==> config.mk <==
export PLATFORM = asap7
export DESIGN_NAME = pipelined_barrel_shifter
export DESIGN_NICKNAME = d
export VERILOG_FILES = /design/src/rtl/pipelined_barrel_shifter.sv
export SDC_FILE = /design/constraint.sdc
export NUM_CORES = 1
export LEC_CHECK = 0
export ABC_AREA = 1
export BUFFER_PORTS_ARGS = -buffer_cell BUFx4_ASAP7_75t_R
export CAP_MARGIN = 5
export CORE_ASPECT_RATIO = 1.2
export CORE_MARGIN = 2.5
export CORE_UTILIZATION = 30
export CORNER = TC
export DETAILED_ROUTE_END_ITERATION = 8
export GPL_TIMING_DRIVEN = 0
export PLACE_DENSITY_LB_ADDON = 0.3
export SYNTH_ARGS = -nofsm -noshare
export SYNTH_HDL_FRONTEND = slang
export SYNTH_SLANG_ARGS = --single-unit
export TNS_END_PERCENT = 50
==> constraint.sdc <==
# times in ps, capacitances in fF
create_clock -name clock -period 560 [get_ports clock]
set_input_delay 84 -clock clock [delete_from_list [all_inputs] [get_ports clock]]
set_output_delay 84 -clock clock [all_outputs]
set_load 5 [all_outputs]
==> src/rtl/pipelined_barrel_shifter.sv <==
// Pipelined barrel shifter/rotator, one stage per sel bit, valid/ready flow.
// Define SHIFTER_STATUS_EN to add the pipelined zero/carry status outputs.
module pipelined_barrel_shifter #(
   parameter  int WIDTH = 32,
   localparam int SHW   = $clog2(WIDTH)
) (
   input  logic             clock,
   input  logic             reset,
   input  logic             in_valid,
   output logic             in_ready,
   input  logic [WIDTH-1:0] a,
   input  logic [SHW-1:0]   sel,
   input  logic [2:0]       mode,
   output logic             out_valid,
   input  logic             out_ready,
   output logic [WIDTH-1:0] b
`ifdef SHIFTER_STATUS_EN
   ,
   output logic             zero,
   output logic             carry
`endif
);

   localparam logic [2:0] M_SLL = 3'b000;
   localparam logic [2:0] M_SRL = 3'b001;
   localparam logic [2:0] M_SRA = 3'b010;
   localparam logic [2:0] M_ROL = 3'b011;
   localparam logic [2:0] M_ROR = 3'b100;

   function automatic logic [WIDTH-1:0] step(
      input logic [WIDTH-1:0] d,
      input logic [2:0]       m,
      input int               s
   );
      case (m)
         M_SLL:   return d << s;
         M_SRL:   return d >> s;
         M_SRA:   return $signed(d) >>> s;
         M_ROL:   return (d << s) | (d >> (WIDTH - s));
         M_ROR:   return (d >> s) | (d << (WIDTH - s));
         default: return d;
      endcase
   endfunction

`ifdef SHIFTER_STATUS_EN
   // Last bit leaving this stage; earlier stages already moved the data.
   function automatic logic cout(
      input logic [WIDTH-1:0] d,
      input logic [2:0]       m,
      input int               s
   );
      logic [SHW-1:0] lo;
      logic [SHW-1:0] hi;
      lo = SHW'(s - 1);
      hi = SHW'(WIDTH - s);
      case (m)
         M_SLL, M_ROL:        return d[hi];
         M_SRL, M_SRA, M_ROR: return d[lo];
         default:             return 1'b0;
      endcase
   endfunction
`endif

   logic             advance;

   logic             v_q [SHW];
   logic [WIDTH-1:0] d_q [SHW];
   logic [SHW-1:0]   s_q [SHW-1];
   logic [2:0]       m_q [SHW-1];

   logic             vi  [SHW];
   logic [WIDTH-1:0] di  [SHW];
   logic [SHW-1:0]   si  [SHW];
   logic [2:0]       mi  [SHW];
   logic [WIDTH-1:0] d_d [SHW];

`ifdef SHIFTER_STATUS_EN
   logic             c_q [SHW];
   logic             ci  [SHW];
   logic             c_d [SHW];
   logic             z_q;
`endif

   assign advance   = ~v_q[SHW-1] | out_ready;
   assign in_ready  = advance;
   assign out_valid = v_q[SHW-1];
   assign b         = d_q[SHW-1];

`ifdef SHIFTER_STATUS_EN
   assign zero  = z_q;
   assign carry = c_q[SHW-1];
`endif

   // Remaining sel bits travel right-aligned: bit 0 belongs to the stage.
   always_comb begin
      vi[0] = in_valid & advance;
      di[0] = a;
      si[0] = sel;
      mi[0] = mode;
      for (int k = 1; k < SHW; k++) begin
         vi[k] = v_q[k-1];
         di[k] = d_q[k-1];
         si[k] = s_q[k-1];
         mi[k] = m_q[k-1];
      end
      for (int k = 0; k < SHW; k++) begin
         d_d[k] = si[k][0] ? step(di[k], mi[k], 1 << k) : di[k];
      end
   end

`ifdef SHIFTER_STATUS_EN
   always_comb begin
      ci[0] = 1'b0;
      for (int k = 1; k < SHW; k++) begin
         ci[k] = c_q[k-1];
      end
      for (int k = 0; k < SHW; k++) begin
         c_d[k] = si[k][0] ? cout(di[k], mi[k], 1 << k) : ci[k];
      end
   end
`endif

   always_ff @(posedge clock or posedge reset) begin
      if (reset) begin
         for (int k = 0; k < SHW; k++) begin
            v_q[k] <= 1'b0;
            d_q[k] <= '0;
         end
         for (int k = 0; k < SHW - 1; k++) begin
            s_q[k] <= '0;
            m_q[k] <= '0;
         end
      end else if (advance) begin
         for (int k = 0; k < SHW; k++) begin
            v_q[k] <= vi[k];
            if (vi[k]) d_q[k] <= d_d[k];
         end
         for (int k = 0; k < SHW - 1; k++) begin
            if (vi[k]) begin
               s_q[k] <= si[k] >> 1;
               m_q[k] <= mi[k];
            end
         end
      end
   end

`ifdef SHIFTER_STATUS_EN
   always_ff @(posedge clock or posedge reset) begin
      if (reset) begin
         for (int k = 0; k < SHW; k++) c_q[k] <= 1'b0;
         z_q <= 1'b0;
      end else if (advance) begin
         for (int k = 0; k < SHW; k++) begin
            if (vi[k]) c_q[k] <= c_d[k];
         end
         if (vi[SHW-1]) z_q <= (d_d[SHW-1] == '0);
      end
   end
`endif

endmodule

==> flow_metrics.py, run 1 <==
metrics = {
    "run_status": {
        "status": "completed",
    },
    "finish": {
        "antennaDiodeCount": 0,
        "syn_to_final_growth_pct": 15.7,
        "drive_above_1_share_pct": 20.6,
        "final.fill_count": 3089,
        "final_nets": 1789,
    },
    "power_and_ir_drop": {
        "max-vdd-ir-drop_mv": 3.71,
        "intPower_uw": 1530,
        "p_seq_share_pct": 29.2,
        "p_sw_uw": 1350,
        "swShare_pct": 47.0,
        "leakage_uw": 0.147,
        "powerDensity_mw_per_mm2": 13100,
        "p_comb_share_pct": 56.4,
        "pwr-share-clk_pct": 14.4,
    },
    "clock_network": {
        "clk_pin_slew_worst_paths_ps": 13,
        "worstSkewPairLatency_ps": 84,
        "cts_num_sinks": 187,
        "cts_tree": "built",
        "numCtsBuffers": 17,
        "ctsLongestPathBuffers": 2,
        "cts_setup_buffers": 0,
        "root_buffer": "BUFx8",
        "cts_resized": 0,
        "ctsHoldBuffers": 0,
        "htree_num_levels": 4,
    },
    "logic_synthesis": {
        "ys_seq_area_share_pct": 37.2,
        "synth.largest_area_cell": "DFFASRHQNx1",
        "syn_area_per_cell_um2": 0.130,
        "synthFlopType": "DFFASRHQNx1",
        "ys_ff_latch": 187,
        "synth-async-reset-ratio_pct": 100,
        "netlist.area_leader.share_pct": 37.2,
        "synth.area.top_cells": "DFFASRHQNx1 37%, OAI21x1 16%, AO21x1 9.6%",
        "yosys.cell_count.top_type": "OAI21x1",
        "synthTopCellsByCount": "269 x OAI21x1, 209 x AO21x1, 202 x NOR2x1",
        "syn_area_um2": 191,
        "synthCells": 1462,
        "ys_types": 25,
        "yosysWarnings": 1,
    },
    "drt": {
        "ant_nets": 0,
        "viasPerCell": 6.59,
        "drtIter0Drc": 265,
        "dr.pass1.iters": 4,
        "vias": 12917,
        "wirelength_um": 4320,
        "wl_per_cell_um": 2.20,
        "drc_errors": 0,
    },
    "setup_path": {
        "worst-setup-path-type": "flop to primary output",
        "worstSetupStartpointType": "flop",
        "arrival_ps": 316,
        "crit_fanout": 10,
        "cp.required_ps": 476,
        "end_kind": "primary output",
    },
    "global_route": {
        "grt_pass1_wl_um": 6790,
        "track_usage_pct": 5.79,
        "grt_max_degree": 66,
        "first_global_vias": 12323,
        "overflow": 0,
    },
    "die": {
        "ioPinCount": 78,
        "die_y_um": 32.6,
        "die_w_um": 28.0,
        "start_util_pct": 30.5,
        "dieArea_um2": 914,
        "rows": 101,
        "coreArea_um2": 626,
    },
    "placed_design": {
        "hpwl_um": 3610,
        "port-buffer-count": 76,
        "gp_congestion": 0.581,
    },
    "min_path": {
        "hold_class": "input pin to flop",
    },
    "sta": {
        "fin_hold_ws_ps": 29.4,
        "skew_ps": 7.93,
        "setup_viol": 0,
        "slew_viol_final": 0,
        "slew_headroom_pct": 56.0,
        "finalCriticalPeriod_ps": 400,
        "finalSetupTns_ps": 0,
        "fin_crit_sh_pct": 71.4,
        "hold_violations": 0,
        "worst_pin_slew_ps": 141,
        "grt_setup_unrepaired": "no",
        "fmax_mhz": 2500,
    },
    "job": {
        "cap_violations": 0,
    },
}
-- power groups by stage --
stage | Sequential (uW) | Clock [uW] | Combinational, uW
3_3_place_gp | 849 | 0 | 1620
3_5_place_dp | 851 | 0 | 1630
6_report | 842 | 413 | 1620
5_1_grt | 855 | 432 | 1710
2_1_floorplan | 798 | 0 | 1400
4_1_cts | 842 | 420 | 1630
-- area by class of cell --
type,instances,area (um^2),share of cell area (%)
inverter,119,5.35,2.43
multi-input combinational,1013,103,46.7
timing repair buffer,78,8.63,3.91
buffer,142,11.5,5.20
clock buffer,24,6.52,2.95
tie,187,8.18,3.71
tap,202,5.89,2.67
sequential,187,70.9,32.1
clock inverter,8,0.656,0.297
-- stage by stage --
step                instance area, um^2  setup slack, ps  utilization, %  power [uW]  std cells
finish                              221              160            35.2        2880       1960
global route                        221              139            35.2        3000       1960
CTS                                 221              150            35.2        2900       1960
detailed placement                  213              208            34.1        2480       1928
global placement                    212              107            33.9        2470       1926
floorplan                           199              229               -        2200       1648
-- placed cells by master (no fill, tap or decap), types with 16 or more instances in the layout --
cell	instances
AO21x1	209
AOI21x1	111
BUFx16f	16
BUFx2	112
BUFx3	17
BUFx4	76
DFFASRHQNx1	187
INVx1	113
NAND2x1	60
NOR2x1	202
NOR3x1	30
OA21x2	21
OAI21x1	269
OR2x2	60
OR3x1	18
TIEHIx1	187
-- final timing paths --
| check | startpoint | end | slack [ps] | depth (start not counted) |
|---|---|---|---|---|
| hold reg to reg | s_q[11] | s_q[5] | 57 | 1 |
| min in group asynchronous | reset | b[30] | 30 | 2 |
| setup reg to reg | m_q[11] | d_q[100] | 273 | 6 |
| setup / recovery | out_valid | in_ready | 160 | 4 |
| hold / removal | sel[1] | s_q[15] | 29 | 2 |
| max in group asynchronous | reset | d_q[157] | 407 | 3 |
-- cell families after synthesis --
kind of cell / share of synthesized area [%]
buffers and inverters: 8.79
XOR/XNOR: 0.252
AND/OR/NAND/NOR: 19.8
AO/OA/AOI/OAI: 34.0
other: 0.0229
flip-flops: 37.2
-- worst max-delay path, cell delays in order, from the launching register on --
cell and delay [ps]:
DFFASRHQNx1 66, NOR2x2 29, INVx1 44, BUFx2 50, BUFx4 41
-- flip-flops by register name (all words and copies together), names as in the netlist --
register	flops
b	32
d_q	128
m_q	12
out_valid	1
s_q	10
v_q	4
-- per-layer routing --
layer / global-route usage, % / routed length [um] / up-vias
M1: - / - / 5181
M2: 11.8 / 1620 / 7280
M3: 12.8 / 2330 / 396
M4: 2.14 / 281 / 60
M5: 1.32 / 89 / 0
M6: 0 / 0 / 0
M7: 0 / 0 / -
(Power assumes the default switching activity.)
==> run 2, diff against run 1 <==
Clock period 560 ps to 389 ps, I/O delays scaled along.
==> run 2 against run 1 <==
Worst hold slack lost 25 ps. Die area is the same. Power grew 44%. Wire length is essentially flat. Critical path depth is the same. Clock power grew 44%. Via count grew 0.17%. Setup slack lost 130 ps. Clock skew shrank 0.57 ps. Sequential cell count is the same. Largest power group unchanged.
==> flow_metrics.py, run 2 (same netlist as run 1, synthesis figures left out) <==
metrics = {
    "clock_network": {
        "cts_tree": "built",
        "ctsLongestPathBuffers": 2,
        "worstSkewPairLatency_ps": 83,
        "root_buffer": "BUFx8",
        "htree_num_levels": 4,
        "cts_num_sinks": 187,
        "clk_pin_slew_worst_paths_ps": 13,
        "cts_setup_buffers": 0,
        "numCtsBuffers": 17,
    },
    "finish": {
        "largest_register": "d_q",
        "final_area_um2": 221,
        "antennaDiodeCount": 0,
        "largest_reg_flops": 128,
        "layout_commonest_cell": "OAI21x1",
        "layout_common_cells": "269 x OAI21x1, 209 x AO21x1, 202 x NOR2x1, 187 x DFFASRHQNx1, 187 x TIEHIx1",
        "instances_no_fill": 1962,
        "final_nets": 1791,
        "syn_to_final_growth_pct": 15.8,
        "drive_above_1_share_pct": 20.8,
        "fin_util_pct": 35.3,
    },
    "sta": {
        "slew_headroom_pct": 56.1,
        "fmax_mhz": 2820,
        "finalCriticalPeriod_ps": 355,
        "setup_viol": 0,
        "grt_setup_unrepaired": "no",
        "hold_violations": 0,
        "fin_crit_sh_pct": 91.3,
        "slew_viol_final": 0,
        "worst_pin_slew_ps": 141,
        "skew_ps": 7.36,
        "setup_ws_ps": 33.8,
    },
    "die": {
        "die_y_um": 32.6,
        "die_w_um": 28.0,
        "rows": 101,
        "coreArea_um2": 626,
        "ioPinCount": 78,
        "start_util_pct": 30.5,
        "dieArea_um2": 914,
    },
    "setup_path": {
        "crit_start": "out_valid",
        "cp.required_ps": 331,
        "worst-setup-path-type": "flop to primary output",
        "endpoint": "in_ready",
        "arrival_ps": 297,
        "end_kind": "primary output",
        "reg2reg_to": "d_q[109]",
        "worstSetupStartpointType": "flop",
        "r2r-start": "m_q[11]",
        "ff2ff_setup_slack_ps": 102,
        "r2r_cells": 6,
        "crit_fanout": 10,
    },
    "drt": {
        "wl_m3_um": 2320,
        "routed.top_layer": "M5",
        "viasPerCell": 6.59,
        "dr.pass1.iters": 4,
        "wl_per_cell_um": 2.20,
        "m2_length_um": 1620,
        "ant_nets": 0,
        "drc_errors": 0,
        "drtIter0Drc": 230,
        "dr_wl_m4_um": 278,
        "wirelength_um": 4320,
        "vias": 12939,
    },
    "placed_design": {
        "gp_congestion": 0.581,
        "dp_slack_ps": 88.5,
        "placed_area_um2": 213,
        "hpwl_um": 3610,
        "dp.cells": 1928,
        "port-buffer-count": 76,
    },
    "job": {
        "cap_violations": 0,
    },
    "global_route": {
        "grt_max_degree": 66,
        "first_global_vias": 12324,
        "overflow": 0,
        "track_usage_pct": 5.79,
        "grt_pass1_wl_um": 6790,
    },
    "power_and_ir_drop": {
        "leakage_uw": 0.147,
        "powerDensity_mw_per_mm2": 18800,
        "max-vdd-ir-drop_mv": 5.34,
    },
    "min_path": {
        "hold_class": "input pin to async pin",
    },
    "run_status": {
        "status": "completed",
    },
}
==> run 2: layout make-up <==
cell class | instances | area (um^2)
fill | 3095 | 405
multi-input combinational | 1013 | 103
sequential | 187 | 70.9
buffer | 142 | 11.5
timing repair buffer | 80 | 8.78
tie | 187 | 8.18
clock buffer | 24 | 6.52
tap | 202 | 5.89
inverter | 119 | 5.37
clock inverter | 8 | 0.656
==> run 2: worst max-delay path: stages (launching register included) <==
cell and delay [ps]:
DFFASRHQNx1 66, NOR2x2 30, INVx2 29, BUFx2 44, BUFx4 41
==> run 2: worst min-delay path by stage <==
stage	from	end	slack, ps	cells past startpoint
after floorplan	s_q[11]	s_q[5]	57	1
after global placement	s_q[12]	s_q[6]	59	1
after detailed placement	s_q[12]	s_q[6]	58	1
after CTS	reset	b[30]	2	2
after global routing	reset	b[30]	1	2
final	reset	b[30]	5	2
==> run 2: through the flow <==
step / power (uW) / setup TNS [ps] / hold WS, ps
2_1_floorplan: 3170 / 0 / 56.7
3_3_place_gp: 3550 / -3214 / 58.6
3_5_place_dp: 3570 / 0 / 58.3
4_1_cts: 4170 / 0 / 2.05
5_1_grt: 4320 / 0 / 1.14
6_report: 4140 / 0 / 4.66
==> run 2: metal layers <==
| metal | vias to the layer above | global-route usage [%] |
|---|---|---|
| M7 | - | 0 |
| M6 | 0 | 0 |
| M5 | 0 | 1.32 |
| M4 | 50 | 2.13 |
| M3 | 393 | 12.8 |
| M2 | 7311 | 11.8 |
| M1 | 5185 | - |
==> run 2: power breakdown <==
part | switching [uW] | leakage (uW) | total (uW) | internal (uW)
Clock | 235 | 0.0109 | 595 | 359
Combinational | 1410 | 0.104 | 2340 | 924
Sequential | 296 | 0.0319 | 1210 | 915
Total | 1950 | 0.147 | 4140 | 2200
==> run 2: what timing repair did <==
action	in CTS	in global routing
setup endpoints to repair	0	1
hold buffers	2	0
resized for setup	0	1
hold endpoints to repair	2	0
